===== config.mk =====
export PLATFORM = ihp-sg13g2
export DESIGN_NAME = plot_arbiter_flat
export DESIGN_NICKNAME = d
export VERILOG_FILES = /design/src/rtl/plot_arbiter_pkg.sv /design/src/rtl/plot_arbiter_if.sv /design/src/rtl/plot_arbiter_pix_fifo.sv /design/src/rtl/plot_arbiter.sv /design/src/flat_wrapper.sv
export SDC_FILE = /design/constraint.sdc
export NUM_CORES = 1
export LEC_CHECK = 0
export ABC_AREA = 1
export BUFFER_PORTS_ARGS = -buffer_cell sg13g2_buf_2
export CORE_UTILIZATION = 55
export DETAILED_ROUTE_END_ITERATION = 12
export GPL_TIMING_DRIVEN = 0
export PLACE_DENSITY = 0.75
export SKIP_CTS_REPAIR_TIMING = 1
export SLEW_MARGIN = 5
export SYNTH_ARGS = -nofsm -noshare
export SYNTH_HDL_FRONTEND = slang
export SYNTH_HIERARCHICAL = 1
export SYNTH_SLANG_ARGS = --single-unit

===== constraint.sdc =====
create_clock -name iClock -period 3.32 [get_ports iClock]
set_input_delay 0 -clock iClock [delete_from_list [all_inputs] [get_ports iClock]]
set_output_delay 0 -clock iClock [all_outputs]
set_load 0.005 [all_outputs]

===== src/rtl/plot_arbiter_pkg.sv =====
// plot_arbiter_pkg: shared types and constants for the renderer-to-VGA pixel merge stage.
//   x_width/y_width : coordinate bit widths for a given screen dimension
//   pixel_t         : one buffered pixel {x, y, colour}
//   BLACK/WHITE     : colour constants
package plot_arbiter_pkg;

    function automatic int unsigned x_width(input int unsigned pixels);
        return $clog2(pixels) + 1;
    endfunction

    function automatic int unsigned y_width(input int unsigned pixels);
        return $clog2(pixels) + 1;
    endfunction

    localparam int unsigned PIX_XW   = x_width(320);
    localparam int unsigned PIX_YW   = y_width(240);
    localparam int unsigned COLOUR_W = 3;

    localparam logic [COLOUR_W-1:0] BLACK = 3'b000;
    localparam logic [COLOUR_W-1:0] WHITE = 3'b111;

    typedef struct packed {
        logic [PIX_XW-1:0]   x;
        logic [PIX_YW-1:0]   y;
        logic [COLOUR_W-1:0] colour;
    } pixel_t;

    localparam int unsigned PIXEL_W = $bits(pixel_t);

endpackage


===== src/rtl/plot_arbiter_if.sv =====
// plot_arbiter_if: pixel bus between the two renderers, the merge stage and the VGA adapter.
//   i*A / i*B : per-source pixel, plot strobe and frame-complete pulse
//   o*        : merged pixel stream, frame-done pulse, FIFO full flags, sticky overflow
//   slave     : view used by plot_arbiter; master: view used by the driving side
interface plot_arbiter_if #(
    parameter int unsigned XW = plot_arbiter_pkg::PIX_XW,
    parameter int unsigned YW = plot_arbiter_pkg::PIX_YW
) ();

    logic [XW-1:0] iXA;
    logic [YW-1:0] iYA;
    logic [2:0]    iColourA;
    logic          iPlotA;
    logic          iNewFrameA;

    logic [XW-1:0] iXB;
    logic [YW-1:0] iYB;
    logic [2:0]    iColourB;
    logic          iPlotB;
    logic          iNewFrameB;

    logic [XW-1:0] oX;
    logic [YW-1:0] oY;
    logic [2:0]    oColour;
    logic          oPlot;
    logic          oFrameDone;
    logic          oFullA;
    logic          oFullB;
    logic          oOverflow;

    modport master (
        output iXA, iYA, iColourA, iPlotA, iNewFrameA,
        output iXB, iYB, iColourB, iPlotB, iNewFrameB,
        input  oX, oY, oColour, oPlot, oFrameDone, oFullA, oFullB, oOverflow
    );

    modport slave (
        input  iXA, iYA, iColourA, iPlotA, iNewFrameA,
        input  iXB, iYB, iColourB, iPlotB, iNewFrameB,
        output oX, oY, oColour, oPlot, oFrameDone, oFullA, oFullB, oOverflow
    );

endinterface


===== src/rtl/plot_arbiter_pix_fifo.sv =====
// pix_fifo: synchronous show-ahead FIFO, DEPTH a power of two.
//   push/din  : write when not full (a push while full is ignored)
//   pop/dout  : dout is the head entry; pop advances when not empty
//   empty/full/count : registered occupancy status
module pix_fifo #(
    parameter int unsigned WIDTH = 22,
    parameter int unsigned DEPTH = 8
) (
    input  logic                   clk,
    input  logic                   rst_n,
    input  logic                   push,
    input  logic                   pop,
    input  logic [WIDTH-1:0]       din,
    output logic [WIDTH-1:0]       dout,
    output logic                   empty,
    output logic                   full,
    output logic [$clog2(DEPTH):0] count
);

    localparam int unsigned AW = $clog2(DEPTH);
    localparam int unsigned CW = AW + 1;

    logic [WIDTH-1:0] mem [DEPTH];
    logic [AW-1:0]    wr_ptr;
    logic [AW-1:0]    rd_ptr;
    logic             do_push;
    logic             do_pop;
    logic [CW-1:0]    count_nxt;

    // Qualified push/pop and next occupancy
    always_comb begin
        do_push   = push && !full;
        do_pop    = pop && !empty;
        count_nxt = count;
        if (do_push && !do_pop) begin
            count_nxt = count + CW'(1);
        end else if (!do_push && do_pop) begin
            count_nxt = count - CW'(1);
        end
    end

    // Pointers and status flags; flags registered from the next count
    always_ff @(posedge clk or negedge rst_n) begin
        if (!rst_n) begin
            wr_ptr <= '0;
            rd_ptr <= '0;
            count  <= '0;
            empty  <= 1'b1;
            full   <= 1'b0;
        end else begin
            if (do_push) wr_ptr <= wr_ptr + AW'(1);
            if (do_pop)  rd_ptr <= rd_ptr + AW'(1);
            count <= count_nxt;
            empty <= (count_nxt == '0);
            full  <= (count_nxt == CW'(DEPTH));
        end
    end

    // Storage needs no reset: nothing is read until it has been written
    always_ff @(posedge clk) begin
        if (do_push) mem[wr_ptr] <= din;
    end

    assign dout = mem[rd_ptr];

endmodule


===== src/rtl/plot_arbiter.sv =====
// plot_arbiter: merges the paddle and ball renderer pixel streams into one VGA pixel stream.
//   iClock/iResetn : clock, async active-low reset
//   bus (slave)    : per-source pixel inputs with plot and frame pulses; merged registered
//                    pixel output, frame-done pulse, per-source full flags, sticky overflow
// Each source is buffered in its own FIFO; a round-robin arbiter issues at most one pixel
// per clock. Frame-done fires once both sources have ended their frame and all their
// pixels have been issued.
module plot_arbiter
    import plot_arbiter_pkg::*;
#(
    parameter int unsigned X_SCREEN_PIXELS = 320,
    parameter int unsigned Y_SCREEN_PIXELS = 240,
    parameter int unsigned FIFO_DEPTH      = 8
) (
    input  logic          iClock,
    input  logic          iResetn,
    plot_arbiter_if.slave bus
);

    localparam int unsigned XW = x_width(X_SCREEN_PIXELS);
    localparam int unsigned YW = y_width(Y_SCREEN_PIXELS);
    localparam int unsigned CW = $clog2(FIFO_DEPTH) + 1;

    pixel_t        pix_in_a;
    pixel_t        pix_in_b;
    pixel_t        head_a;
    pixel_t        head_b;
    pixel_t        pix_q;
    logic          empty_a;
    logic          empty_b;
    logic          full_a;
    logic          full_b;
    logic [CW-1:0] count_a;
    logic [CW-1:0] count_b;
    logic          pop_a;
    logic          pop_b;
    logic          frame_fire;
    logic          last_b;
    logic          plot_q;
    logic          frame_done_q;
    logic          overflow_q;
    logic          done_a;
    logic          done_b;

    pix_fifo #(.WIDTH(PIXEL_W), .DEPTH(FIFO_DEPTH)) u_fifo_a (
        .clk   (iClock),
        .rst_n (iResetn),
        .push  (bus.iPlotA),
        .pop   (pop_a),
        .din   (pix_in_a),
        .dout  (head_a),
        .empty (empty_a),
        .full  (full_a),
        .count (count_a)
    );

    pix_fifo #(.WIDTH(PIXEL_W), .DEPTH(FIFO_DEPTH)) u_fifo_b (
        .clk   (iClock),
        .rst_n (iResetn),
        .push  (bus.iPlotB),
        .pop   (pop_b),
        .din   (pix_in_b),
        .dout  (head_b),
        .empty (empty_b),
        .full  (full_b),
        .count (count_b)
    );

    // Input packing, round-robin grant (ties go to the source not granted last), frame fire
    always_comb begin
        pix_in_a = '{x: PIX_XW'(bus.iXA), y: PIX_YW'(bus.iYA), colour: bus.iColourA};
        pix_in_b = '{x: PIX_XW'(bus.iXB), y: PIX_YW'(bus.iYB), colour: bus.iColourB};
        pop_a    = 1'b0;
        pop_b    = 1'b0;
        if (!empty_a && (empty_b || last_b)) begin
            pop_a = 1'b1;
        end else if (!empty_b) begin
            pop_b = 1'b1;
        end
        frame_fire = done_a && done_b && (count_a == '0) && (count_b == '0)
                     && !pop_a && !pop_b;
    end

    // Output register, grant pointer, frame flags and sticky overflow
    always_ff @(posedge iClock or negedge iResetn) begin
        if (!iResetn) begin
            pix_q        <= '{x: '0, y: '0, colour: BLACK};
            plot_q       <= 1'b0;
            frame_done_q <= 1'b0;
            overflow_q   <= 1'b0;
            done_a       <= 1'b0;
            done_b       <= 1'b0;
            last_b       <= 1'b1;
        end else begin
            plot_q <= pop_a || pop_b;
            if (pop_a) begin
                pix_q  <= head_a;
                last_b <= 1'b0;
            end else if (pop_b) begin
                pix_q  <= head_b;
                last_b <= 1'b1;
            end
            frame_done_q <= frame_fire;
            overflow_q   <= overflow_q || (bus.iPlotA && full_a) || (bus.iPlotB && full_b);
            // A repeat frame pulse while the flag is set is absorbed; firing clears both
            done_a <= !frame_fire && (done_a || bus.iNewFrameA);
            done_b <= !frame_fire && (done_b || bus.iNewFrameB);
        end
    end

    assign bus.oX         = XW'(pix_q.x);
    assign bus.oY         = YW'(pix_q.y);
    assign bus.oColour    = pix_q.colour;
    assign bus.oPlot      = plot_q;
    assign bus.oFrameDone = frame_done_q;
    assign bus.oFullA     = full_a;
    assign bus.oFullB     = full_b;
    assign bus.oOverflow  = overflow_q;

endmodule


===== src/flat_wrapper.sv =====
// flat-port wrapper written by rule: the top's interface ports become plain ports
module plot_arbiter_flat import plot_arbiter_pkg::*;
#(
    parameter int unsigned X_SCREEN_PIXELS = 320,
    parameter int unsigned Y_SCREEN_PIXELS = 240,
    parameter int unsigned FIFO_DEPTH      = 8
)
  (iClock, iResetn, bus_iXA, bus_iYA, bus_iColourA, bus_iPlotA, bus_iNewFrameA, bus_iXB, bus_iYB, bus_iColourB, bus_iPlotB, bus_iNewFrameB, bus_oX, bus_oY, bus_oColour, bus_oPlot, bus_oFrameDone, bus_oFullA, bus_oFullB, bus_oOverflow);
  plot_arbiter_if #(.XW(10), .YW(9)) bus_i ();
  input  logic iClock;
  input  logic iResetn;
  input wire logic [$bits(bus_i.iXA)-1:0] bus_iXA;
  input wire logic [$bits(bus_i.iYA)-1:0] bus_iYA;
  input wire logic [$bits(bus_i.iColourA)-1:0] bus_iColourA;
  input wire logic [$bits(bus_i.iPlotA)-1:0] bus_iPlotA;
  input wire logic [$bits(bus_i.iNewFrameA)-1:0] bus_iNewFrameA;
  input wire logic [$bits(bus_i.iXB)-1:0] bus_iXB;
  input wire logic [$bits(bus_i.iYB)-1:0] bus_iYB;
  input wire logic [$bits(bus_i.iColourB)-1:0] bus_iColourB;
  input wire logic [$bits(bus_i.iPlotB)-1:0] bus_iPlotB;
  input wire logic [$bits(bus_i.iNewFrameB)-1:0] bus_iNewFrameB;
  output wire logic [$bits(bus_i.oX)-1:0] bus_oX;
  output wire logic [$bits(bus_i.oY)-1:0] bus_oY;
  output wire logic [$bits(bus_i.oColour)-1:0] bus_oColour;
  output wire logic [$bits(bus_i.oPlot)-1:0] bus_oPlot;
  output wire logic [$bits(bus_i.oFrameDone)-1:0] bus_oFrameDone;
  output wire logic [$bits(bus_i.oFullA)-1:0] bus_oFullA;
  output wire logic [$bits(bus_i.oFullB)-1:0] bus_oFullB;
  output wire logic [$bits(bus_i.oOverflow)-1:0] bus_oOverflow;
  assign bus_i.iXA = bus_iXA;
  assign bus_i.iYA = bus_iYA;
  assign bus_i.iColourA = bus_iColourA;
  assign bus_i.iPlotA = bus_iPlotA;
  assign bus_i.iNewFrameA = bus_iNewFrameA;
  assign bus_i.iXB = bus_iXB;
  assign bus_i.iYB = bus_iYB;
  assign bus_i.iColourB = bus_iColourB;
  assign bus_i.iPlotB = bus_iPlotB;
  assign bus_i.iNewFrameB = bus_iNewFrameB;
  assign bus_oX = bus_i.oX;
  assign bus_oY = bus_i.oY;
  assign bus_oColour = bus_i.oColour;
  assign bus_oPlot = bus_i.oPlot;
  assign bus_oFrameDone = bus_i.oFrameDone;
  assign bus_oFullA = bus_i.oFullA;
  assign bus_oFullB = bus_i.oFullB;
  assign bus_oOverflow = bus_i.oOverflow;
  plot_arbiter #(.X_SCREEN_PIXELS(X_SCREEN_PIXELS), .Y_SCREEN_PIXELS(Y_SCREEN_PIXELS), .FIFO_DEPTH(FIFO_DEPTH)) u_core (.iClock(iClock), .iResetn(iResetn), .bus(bus_i));
endmodule

Word-level counts from Yosys, hierarchy flattened
Memory sizes are Yosys's and may differ from the RTL's.
Index checks and enable logic that the tools add are counted.
{ "classes": {"n_addsub": 8, "eq_ne": 2, "muxes": 15, "reduce_logical": 40} }
{ "ops": {"columns": ["op", "n"], "rows": [
  ["2-to-1 mux 22 bit", 2],
  ["logical AND 1 bit", 18],
  ["zero test 4 bit", 4],
  ["2-to-1 mux 4 bit", 4],
  ["adder 3 x 1 -> 3 bit, second input constant", 4],
  ["zero test 1 bit", 11],
  ["2-to-1 mux 1 bit", 9],
  ["adder 4 x 1 -> 4 bit, second input constant", 2],
  ["equality test 4 bit, second input constant", 2],
  ["subtractor 4 x 1 -> 4 bit, second input constant", 2],
  ["logical OR 1 bit", 6],
  ["nonzero test 2 bit", 1]
]} }
{ "totals": {"ff_bits": 52, "ram_bits": 352, "output_inout_bits": 27, "word_cells": 86, "mem_count": 2} }
{ "mem_list": {"columns": ["name", "words", "word_bits", "rd", "rd_ports_with_merged_regs", "write_ports", "line_no", "text"], "rows": [
  ["u_core.u_fifo_a.mem", 8, 22, 1, 0, 1, "plot_arbiter_pix_fifo.sv:23", "logic [WIDTH-1:0] mem [DEPTH];"],
  ["u_core.u_fifo_b.mem", 8, 22, 1, 0, 1, "plot_arbiter_pix_fifo.sv:23", null]
]} }

Longest topological paths before layout
Gate-level depths: netlist (run 1).
{ "logic_depth": {"word_depth": 8, "ltp_mapped": 14, "depth_no_buf": 13} }

Hierarchy
Netlist (run 1), hierarchy kept.
{ "by_module_without_submodules": {"columns": ["mod", "n_inst", "cells_each", "area_each_um2", "seq_area_each_um2"], "rows": [
  ["pix_fifo (u_core.u_fifo_b)", 1, 968, 16396.5, 9209.9],
  ["pix_fifo (u_core.u_fifo_a)", 1, 965, 16325.8, 9209.9],
  ["plot_arbiter", 1, 177, 2694.4, 1371.7]
]} }

Worst setup path before layout (run 1)
Ideal clock, no wire load.
{ "synth_timing": {"kind": "register to register", "start": "reg u_core.u_fifo_b.empty", "end": "reg u_core.u_fifo_b.empty", "arrival_time_ps": 1098, "slack_ps": 2102, "stages_incl_launch_ff": 13, "n_path_buf": 1, "synth_period_minus_slack_ps": 1218, "cell_sequence": "dfrbpq_1 -> inv_1 -> inv_4 -> a21oi_2 -> buf_8 -> nor2_1 -> nand2_2 -> nor2_1 -> nand3_1 -> nand2_1 -> nand2_1 -> nand2_1 -> nand2_1"} }
{ "synth_via": {"elab_chain_cells": 8} }
{ "synth_lines": {"columns": ["element", "line_no", "text"], "rows": [
  ["from (decl)", "plot_arbiter_pix_fifo.sv:15", "output logic empty,"],
  ["from (signal assigned)", "plot_arbiter_pix_fifo.sv:54", "empty <= (count_nxt == '0);"],
  ["logical OR 1 bit", "plot_arbiter.sv:75", "if (!empty_a && (empty_b || last_b)) begin"],
  ["logical AND 1 bit", "plot_arbiter.sv:75", null],
  ["2-to-1 mux 1 bit *", "plot_arbiter.sv:75", null],
  ["named net u_core.pop_b", "plot_arbiter.sv:36", "logic pop_b;"],
  ["logical AND 1 bit *", "plot_arbiter_pix_fifo.sv:33", "do_pop = pop && !empty;"],
  ["logical AND 1 bit / zero test 1 bit (equally long branches)", "plot_arbiter_pix_fifo.sv:37, plot_arbiter_pix_fifo.sv:35", null],
  ["2-to-1 mux 4 bit / logical AND 1 bit (equally long branches)", "plot_arbiter_pix_fifo.sv:37, plot_arbiter_pix_fifo.sv:35", null],
  ["2-to-1 mux 4 bit *", "plot_arbiter_pix_fifo.sv:35", "if (do_push && !do_pop) begin"],
  ["zero test 4 bit *", "plot_arbiter_pix_fifo.sv:54", null]
]} }
Mark *: on every way through the listed nets, which the timed path passes. The rest lies on a longest branch.
A chain may end at the register's enable or synchronous reset.

==> metrics.cfg, run 1 <==
[sta]
finalSetupTns_ps=0
min_period_ps=2140
drv_fanout=0
tightest_slew_ps=331
finalHoldViolCount=0
relSlewSlack=0.868
holdWs_ps=6.64
rsz0062_at_grt=no
finalMaxSlewViolations=0
layout_setup_ws_ps=1180
setup_viol=0
fin_crit_sh=0.643
max_clock_freq_mhz=468
skew_ps=7.79

[synthesis]
syn-mean-instance-area_um2=16.8
synth-seq-cells=404
yosys.cell_types.count=30
syn-cell-area_um2=35400
ys_seq_area_frac=0.559
yosys_warnings=6
synthCells=2110

[worst_setup_path]
crit_path_cell_trace=inv_4 -> buf_1 -> buf_2 -> buf_1 -> buf_2 -> buf_1 -> nand3_1 -> a21oi_1 -> nor2b_1 -> nand2_1 -> nand3_1
r2r_setup_slack_ps=1180
cp_top_family=buffers and inverters
end_kind=flop
cpMostUsedCell=buf_1
critical_path_depth=11
startpoint_type=flop
cp.arrival_ps=2360
rr_worst_depth=11
slowest_delay_ps=260
critPathMaxFanout=8
crit_required_ps=3540
cp.buffers_inverters=6
critical_path_class=reg -> reg
cp_slowest_cell=buf_1

[run]
maxCapViolCount=0

[layout]
final_cell_area_um2=43100
seqCellArea_um2=19800
n_fill_cell=3048
diodes=0
multiInputGateArea_um2=12400
drive_gt1_frac=0.117
area_growth_pct=21.8
nNetsFinal=2829

[outcome]
status=finished clean

[detailed_routing]
route.metal3.wl_um=39100
routed-wl-metal4_um=4910
drtAntennaViolNets=0
route.detailed.drc=0
routed.top_layer=Metal5
num_vias=16600
drtPass1Iterations=5
initialDrtViolationCount=1157
wl_metal2_um=39700
wl_per_cell_um=30.1
via_per_inst=5.95
wl_um=83800

[global_route]
grt_pass1_vias=16400
antenna_found_initial=0
grt_usage=0.127
overflow=0
grt_pass1_wl_um=123000
grt_max_degree=9

[die]
die_w_um=289
fp.dieH_um=289
rows=66
dieArea_um2=83400
ios=77
initial_utilization=0.560
taps=0
core_region_area_um2=63200

[clocking]
path_clk_slew_ps=30
cts_buffers=60
htree_num_levels=3
clk_path_buf_depth=3
tritoncts=built
clock_latency_ps=340
root_buffer=buf_8
cts.sinks=404

[power]
p_per_area_nw_per_um2=484
leakage_nw=1550
power_w=0.0209
ir_worst_vdd_mv=15.0

[placed_design]
dp_hpwl_um=64600
postPlaceCellArea_um2=39600
pre_cts_slack_ps=1260
numPortBuffers=76
gp_congestion=0.482

[min_path]
whs_path_depth=3
hp-class=in -> reg

## final cells by class
cell class              count  share of cell area
flip-flops and latches    404               0.459
multi-input cells        1420               0.287
clock buffers              65              0.0638
tie cells                 352              0.0592
plain buffers             149              0.0562
repair buffers            257              0.0561
inverters                 135              0.0184
clock inverters             1            0.000252
## synth_stat cells
master / n / area share
a21o_1: 13 / 0.0047
a21oi_1: 157 / 0.040
a21oi_2: 1 / 0.00041
a221oi_1: 42 / 0.017
a22oi_1: 12 / 0.0037
and3_1: 5 / 0.0018
buf_1: 11 / 0.0023
buf_2: 32 / 0.0082
buf_4: 49 / 0.020
buf_8: 57 / 0.038
dfrbpq_1: 404 / 0.56
inv_1: 118 / 0.018
inv_2: 9 / 0.0018
inv_4: 8 / 0.0025
mux2_1: 3 / 0.0015
nand2_1: 436 / 0.089
nand2_2: 17 / 0.0052
nand2b_1: 58 / 0.015
nand3_1: 72 / 0.018
nor2_1: 124 / 0.025
nor2_2: 9 / 0.0028
nor2b_1: 81 / 0.021
nor2b_2: 2 / 0.00072
nor3_1: 16 / 0.0041
nor4_1: 22 / 0.0068
o21ai_1: 332 / 0.085
or2_1: 3 / 0.00077
tiehi: 2 / 0.00041
xnor2_1: 13 / 0.0053
xor2_1: 2 / 0.00082
## through the flow
stage	instances	util
after floorplan	2460	-
after global placement	2536	0.611
after detailed placement	2671	0.627
after CTS	2737	0.670
after global routing	2783	0.682
final	2783	0.682
## layer usage
metal | vias up | track usage
Metal1 | 8306 | -
Metal2 | 7648 | 0.291
Metal3 | 599 | 0.218
Metal4 | 9 | 0.00808
Metal5 | - | 0
## flip-flops by register name (all words and copies together), names as in the netlist, 3 cells and up
signal	cells
u_core/bus.oY	9
u_core/bus.oColour	3
u_core/bus.oX	10
u_core/u_fifo_a/count	4
u_core/u_fifo_b/wr_ptr	3
u_core/u_fifo_b/rd_ptr	3
u_core/u_fifo_b/mem	176
u_core/u_fifo_a/wr_ptr	3
u_core/u_fifo_a/mem	176
u_core/u_fifo_b/count	4
u_core/u_fifo_a/rd_ptr	3
## layout by cell type, fill, tap and decap left out, types with 56 or more instances in the layout
| cell | synthesis | final |
|---|---|---|
| dfrbpq_1 | 404 | 404 |
| nand3_1 | 72 | 72 |
| inv_1 | 118 | 118 |
| nor2b_1 | 81 | 81 |
| buf_2 | 32 | 108 |
| nand2b_1 | 58 | 58 |
| buf_1 | 11 | 146 |
| tiehi | 2 | 352 |
| o21ai_1 | 332 | 332 |
| nor2_1 | 124 | 124 |
| buf_8 | 57 | 66 |
| buf_16 | 0 | 56 |
| nand2_1 | 436 | 436 |
| a21oi_1 | 157 | 157 |
## final timing paths
path                                              endpoint                  startpoint
worst max-delay path                      u_core/bus.oY[4]   u_core/u_fifo_b/rd_ptr[1]
worst min-delay path             u_core/u_fifo_b/mem[5][1]             bus_iColourB[1]
worst max register to register            u_core/bus.oY[4]   u_core/u_fifo_b/rd_ptr[1]
worst min register to register  u_core/u_fifo_b/mem[3][17]  u_core/u_fifo_b/mem[3][17]
max in group asynchronous                 u_core/bus.oY[1]                     iResetn
min in group asynchronous            u_core/bus.oColour[1]                     iResetn
## power breakdown
part / internal (W) / switching [W]
Clock: 0.00263 / 0.00145
Sequential: 0.00970 / 0.000759
Combinational: 0.00253 / 0.00382
## worst register-to-register path, stage delays in order, from the launching register on
cell and delay [ps]:
dfrbpq_1 220, inv_4 50, buf_1 220, buf_2 190, buf_1 260, buf_2 210
buf_1 260, nand3_1 180, a21oi_1 160, nor2b_1 140, nand2_1 80, nand3_1 40
## cells by family after synthesis
| kind of cell | synth area share |
|---|---|
| flops | 0.559 |
| simple gates | 0.191 |
| other cells | 0.000410 |
| xor+xnor | 0.00615 |
| buf+inv | 0.0909 |
| compound gates | 0.151 |
| mux | 0.00154 |
(Power assumes the default switching activity.)
==> run 2: changes to the inputs <==
Settings changed: ABC_AREA 1 to 0.
Clock period 3.32 ns to 2 ns, I/O delays scaled along.
==> run 2 against run 1 <==
  * Critical path depth fell by 2
  * Via count fell by 33%
  * Clock skew rose by 2.6 ps
  * Non-clock buffer count fell by 123
  * Setup slack got worse by 1100 ps
  * Wire length fell by 25%
  * Count of clock-buffer cells in the layout did not move
  * Total power rose by 72%
  * Combinational power rose by 76%
  * Flip-flop and latch count did not move
  * Area after synthesis fell by 3.1%
==> metrics.cfg, run 2 <==
[outcome]
status=finished clean

[placed_design]
dp_hpwl_um=47100  ; -27%
numPortBuffers=32  ; -58%
postPlaceCellArea_um2=37700  ; -4.9%
gp_congestion=0.459  ; -4.7%
pre_cts_slack_ps=-195  ; -1460 ps

[sta]
finalSetupTns_ps=0  ; unchanged
min_period_ps=1880  ; -253 ps
tightest_slew_ps=496  ; +166 ps
finalMaxSlewViolations=0  ; unchanged
holdWs_ps=28.0  ; +21.4 ps
rsz0062_at_grt=no
setup_viol=0  ; unchanged
skew_ps=10.3  ; +2.56 ps
max_clock_freq_mhz=531  ; +13%
fin_crit_sh=0.941  ; +0.298
finalHoldViolCount=0  ; unchanged
drv_fanout=0  ; unchanged
relSlewSlack=0.802  ; -0.0661
layout_setup_ws_ps=117  ; -1070 ps

[synthesis]
synth_ff_type=dfrbpq_1
synth_commonest_cells=dfrbpq_1 (404), mux2_1 (396), mux4_1 (88), buf_1 (61), buf_8 (37)
synth_compound_area_frac=0.0200  ; -0.131
synth.top_cell.area_share=0.577  ; +0.0179
synth-seq-cells=404  ; unchanged
synthCells=1250  ; -41%
yosys.area_share.simple=0.0344  ; -0.157
synth_comb_area_leader=multiplexers
synth_xor_area_frac=0.00846  ; +0.00231
syn-mean-instance-area_um2=27.5  ; +64%
yosysTopAreaCell=dfrbpq_1
synthMuxAreaShare=0.307  ; +0.306
yosys.cell_types.count=36  ; +20%
ys_seq_area_frac=0.577  ; +0.0179
ys_top_cells_by_area=dfrbpq_1 (58%), mux2_1 (21%), mux4_1 (9.8%)
syn-cell-area_um2=34300  ; -3.1%
yosysMostFrequentCell=dfrbpq_1
yosys_warnings=6  ; unchanged

[clocking]
tritoncts=built
cts.sinks=404  ; unchanged
path_clk_slew_ps=30  ; about the same
clock_latency_ps=340  ; about the same
htree_num_levels=3  ; unchanged
root_buffer=buf_8
clk_path_buf_depth=3  ; unchanged
cts_buffers=60  ; unchanged

[die]
die_w_um=285  ; -1.4%
rows=65  ; -1.5%
ios=77  ; unchanged
initial_utilization=0.561  ; about the same
core_region_area_um2=61200  ; -3.2%
dieArea_um2=81100  ; -2.7%
taps=0  ; unchanged
fp.dieH_um=285  ; -1.4%

[power]
p_comb_frac=0.312  ; +0.008
power.switching_w=0.00844  ; +40%
ir_worst_vdd_mv=9.20  ; -39%
leakage_nw=1580  ; +2.5%
pwr-share-clk=0.187  ; -0.008
p_sw_frac=0.235  ; -0.0541
p_int_w=0.0276  ; +85%
p_per_area_nw_per_um2=872  ; +80%
power_w=0.0360  ; +72%
pwr-share-seq=0.502  ; about the same

[global_route]
overflow=0  ; unchanged
antenna_found_initial=0  ; unchanged
grt_usage=0.101  ; -0.0264
grt_max_degree=9  ; unchanged
grt_pass1_wl_um=93500  ; -24%
grt_pass1_vias=12100  ; -26%

[worst_setup_path]
critical_path_class=reg -> reg
end_kind=flop
rr_worst_depth=9  ; -2
startpoint_type=flop
cp.arrival_ps=2080  ; -280 ps
critPathMaxFanout=8  ; unchanged
crit_required_ps=2200  ; -1340 ps

[detailed_routing]
drtAntennaViolNets=0  ; unchanged
wl_um=62900  ; -25%
via_per_inst=6.11  ; +2.7%
wl_per_cell_um=34.5  ; +15%
num_vias=11100  ; -33%
initialDrtViolationCount=701  ; -39%
drtPass1Iterations=4  ; -1
route.detailed.drc=0  ; unchanged

[layout]
layout_common_cells=dfrbpq_1 (404), mux2_1 (396), tiehi (352)
drive_gt1_frac=0.109  ; -0.00792
final_cell_area_um2=41300  ; -4.4%
nNetsFinal=1868  ; -34%
area_growth_pct=20.2
layout_commonest_cell=dfrbpq_1
diodes=0  ; unchanged

[min_path]
hp-class=in -> async

[run]
maxCapViolCount=0  ; unchanged

[run 2: cell count changes after synthesis, sizes merged, moves of 81 or more]
cell   previous run  this run
a21oi           158         2
nand2           453        11
mux4              0        88
nor2b            83         2
o21ai           332        24
mux2              3       396
inv             135        34
nor2            133        36
[run 2: layout make-up]
type,count,area (um2)
timing repair buffer,156,1640
tie,352,2550
buffer,127,1610
fill,2590,19900
sequential,404,19800
clock buffer,65,2750
multi-input combinational,683,12700
clock inverter,1,10.9
inverter,34,205
[run 2: per-layer routing]
layer / wire length, um / track usage / vias up / share of wire
Metal1: - / - / 5741 / -
Metal2: 34400 / 0.257 / 5218 / 0.55
Metal5: 7 / 0 / - / 0.00011
Metal3: 26600 / 0.155 / 172 / 0.42
Metal4: 1870 / 0.00175 / 3 / 0.030
[run 2: cell families (layout without fill, tap and decap cells)]
group / after synthesis / after routing
flops: 404 / 404
other cells: 2 / 352
mux: 484 / 484
buf+inv: 161 / 383
simple gates: 120 / 120
xor+xnor: 20 / 20
compound gates: 59 / 59
[run 2: stage by stage]
step | std cells | utilization
CTS | 1774 | 0.661
global route | 1822 | 0.674
global placement | 1632 | 0.607
finish | 1822 | 0.674
detailed placement | 1708 | 0.616
floorplan | 1600 | -
[run 2: power by group through the flow]
stage	logic, W	registers (W)	clock network, W
3_5_place_dp	0.0111	0.0182	0
4_1_cts	0.0113	0.0181	0.00674
2_1_floorplan	0.00854	0.0175	0
3_3_place_gp	0.0106	0.0180	0
5_1_grt	0.0122	0.0184	0.00704
6_report	0.0112	0.0181	0.00672
[run 2: worst max-delay path: stages, from the launching register on]
cell	delay (ps)
dfrbpq_1	170
buf_2	100
buf_1	270
buf_1	220
buf_1	310
mux4_1	220
mux2_1	190
or2_1	140
o21ai_1	50
a221oi_1	80
[run 2: final timing paths]
kind,from,end,slack [ps]
min in group iClock,bus_iPlotA,u_core/u_fifo_a/wr_ptr[0],60
setup reg to reg,u_core/u_fifo_a/rd_ptr[2],u_core/bus.oColour[2],120
setup / recovery,u_core/u_fifo_a/rd_ptr[2],u_core/bus.oColour[2],120
hold / removal,iResetn,u_core/u_fifo_a/wr_ptr[2],30
max in group asynchronous,iResetn,u_core/u_fifo_a/full,1130
hold reg to reg,u_core/bus.oOverflow,u_core/bus.oOverflow,290
==> run 3: changes to the inputs <==
Settings changed: REMOVE_ABC_BUFFERS set to 1.
==> run 3 against run 2 <==
  * Largest cell class unchanged
  * Sequential power about the same
  * Fmax up 2.3%
  * Utilization down 1.3 points
  * Largest power group unchanged
==> metrics.cfg, run 3 (synthesis results as in run 2) <==
[worst_setup_path]
end_kind=flop
slowest_delay_ps=440  ; +130 ps
crit_path_cell_trace=buf_1 -> buf_1 -> mux4_1 -> mux2_1 -> or2_1 -> o21ai_1 -> a221oi_1
critical_path_class=reg -> reg
startpoint_type=flop
cp_slowest_cell=buf_1
cp.arrival_ps=2030  ; -50 ps
r2r_setup_slack_ps=160  ; +40 ps
crit_required_ps=2190  ; about the same
cpMostUsedCell=buf_1
critPathMaxFanout=8  ; unchanged

[sta]
skew_ps=6.89  ; -3.46 ps
fin_crit_sh=0.920  ; -0.0215
finalSetupTns_ps=0  ; unchanged
drv_fanout=0  ; unchanged
min_period_ps=1840  ; -43.0 ps
max_clock_freq_mhz=544  ; +2.3%
relSlewSlack=0.818  ; +0.0157
holdWs_ps=7.92  ; -20.1 ps
setup_viol=0  ; unchanged
tightest_slew_ps=457  ; -39.3 ps
rsz0062_at_grt=no
finalHoldViolCount=0  ; unchanged
finalMaxSlewViolations=0  ; unchanged

[clocking]
htree_num_levels=3  ; unchanged
clock_latency_ps=340  ; about the same
clk_path_buf_depth=3  ; unchanged
path_clk_slew_ps=30  ; about the same
cts.sinks=404  ; unchanged
cts_buffers=60  ; unchanged
tritoncts=built
root_buffer=buf_8

[global_route]
grt_pass1_wl_um=90700  ; -3.0%
grt_pass1_vias=12000  ; -0.52%
antenna_found_initial=0  ; unchanged
overflow=0  ; unchanged
grt_usage=0.0969  ; -0.00412
grt_max_degree=9  ; unchanged

[layout]
area_growth_pct=17.9
layout_commonest_cell=dfrbpq_1
final_core_util=0.661  ; -0.0130
seqCellArea_um2=19800  ; unchanged
multiInputGateArea_um2=12700  ; about the same
nNetsFinal=1841  ; -1.4%
final_cell_area_um2=40500  ; -1.9%
n_fill_cell=2592  ; +0.077%
diodes=0  ; unchanged
drive_gt1_frac=0.0975  ; -0.0117
layout_common_cells=dfrbpq_1 (404), mux2_1 (396), tiehi (352)

[placed_design]
gp_congestion=0.464  ; +0.96%
dp_hpwl_um=43800  ; -7.0%
numPortBuffers=76  ; +140%
postPlaceCellArea_um2=36900  ; -2.2%

[detailed_routing]
drtPass1Iterations=4  ; unchanged
wl_um=60400  ; -4.0%
num_vias=11000  ; -1.6%
wl_per_cell_um=33.6  ; -2.5%
drtAntennaViolNets=0  ; unchanged
route.detailed.drc=0  ; unchanged
initialDrtViolationCount=478  ; -32%
via_per_inst=6.10  ; -0.13%

[die]
taps=0  ; unchanged
initial_utilization=0.561  ; unchanged
fp.dieH_um=285  ; unchanged
core_region_area_um2=61200  ; unchanged
die_w_um=285  ; unchanged
dieArea_um2=81100  ; unchanged
ios=77  ; unchanged
rows=65  ; unchanged

[min_path]
hp-class=in -> reg

[power]
p_per_area_nw_per_um2=869  ; -0.36%
ir_worst_vdd_mv=10.6  ; +15%
leakage_nw=1620  ; +2.3%

[run]
maxCapViolCount=0  ; unchanged

[outcome]
status=finished clean

[run 3: final timing paths]
path                            cells past startpoint                   endpoint                       from
worst max-delay path                                7      u_core/bus.oColour[0]  u_core/u_fifo_a/rd_ptr[1]
worst min-delay path                                3  u_core/u_fifo_b/wr_ptr[0]                 bus_iPlotB
worst max register to register                      7      u_core/bus.oColour[0]  u_core/u_fifo_a/rd_ptr[1]
worst min register to register                      1       u_core/bus.oOverflow       u_core/bus.oOverflow
max in group asynchronous                           6   u_core/u_fifo_b/count[0]                    iResetn
min in group asynchronous                           3           u_core/bus.oY[8]                    iResetn
[run 3: routing by layer]
metal | wire length [um] | vias to the layer above | track usage | share of wire
Metal1 | - | 5701 | - | -
Metal2 | 32000 | 5116 | 0.232 | 0.53
Metal3 | 27400 | 138 | 0.161 | 0.45
Metal4 | 1010 | 0 | 0.00175 | 0.017
Metal5 | 0 | - | 0 | 0
[run 3: through the flow]
stage / worst slack [ps] / std cells / total power, W
after floorplan: -115 / 1473 / 0.0258
after global placement: -778 / 1549 / 0.0286
after detailed placement: -386 / 1679 / 0.0285
after CTS: -400 / 1745 / 0.0352
after global routing: 55.9 / 1795 / 0.0367
final: 160 / 1795 / 0.0352
[run 3: final cells by class]
| type | instances | share of cell area |
|---|---|---|
| tie cells | 352 | 0.0631 |
| clock buffers | 65 | 0.0680 |
| clock inverters | 1 | 0.000269 |
| repair buffers | 256 | 0.0605 |
| inverters | 34 | 0.00507 |
| multi-input cells | 683 | 0.314 |
| flip-flops and latches | 404 | 0.489 |
[run 3: critical path, delay by kind of cell, from the launching register on]
family | cells | cell delay (ps)
flops | 1 | 220
compound gates | 2 | 130
simple gates | 1 | 120
mux | 2 | 480
buf+inv | 2 | 740
[run 3: power breakdown]
group / switching, W / internal, W / total, W
clock: 0.00232 / 0.00437 / 0.00669
combinational: 0.00428 / 0.00614 / 0.0104
sequential: 0.00150 / 0.0166 / 0.0181
total: 0.00809 / 0.0271 / 0.0352
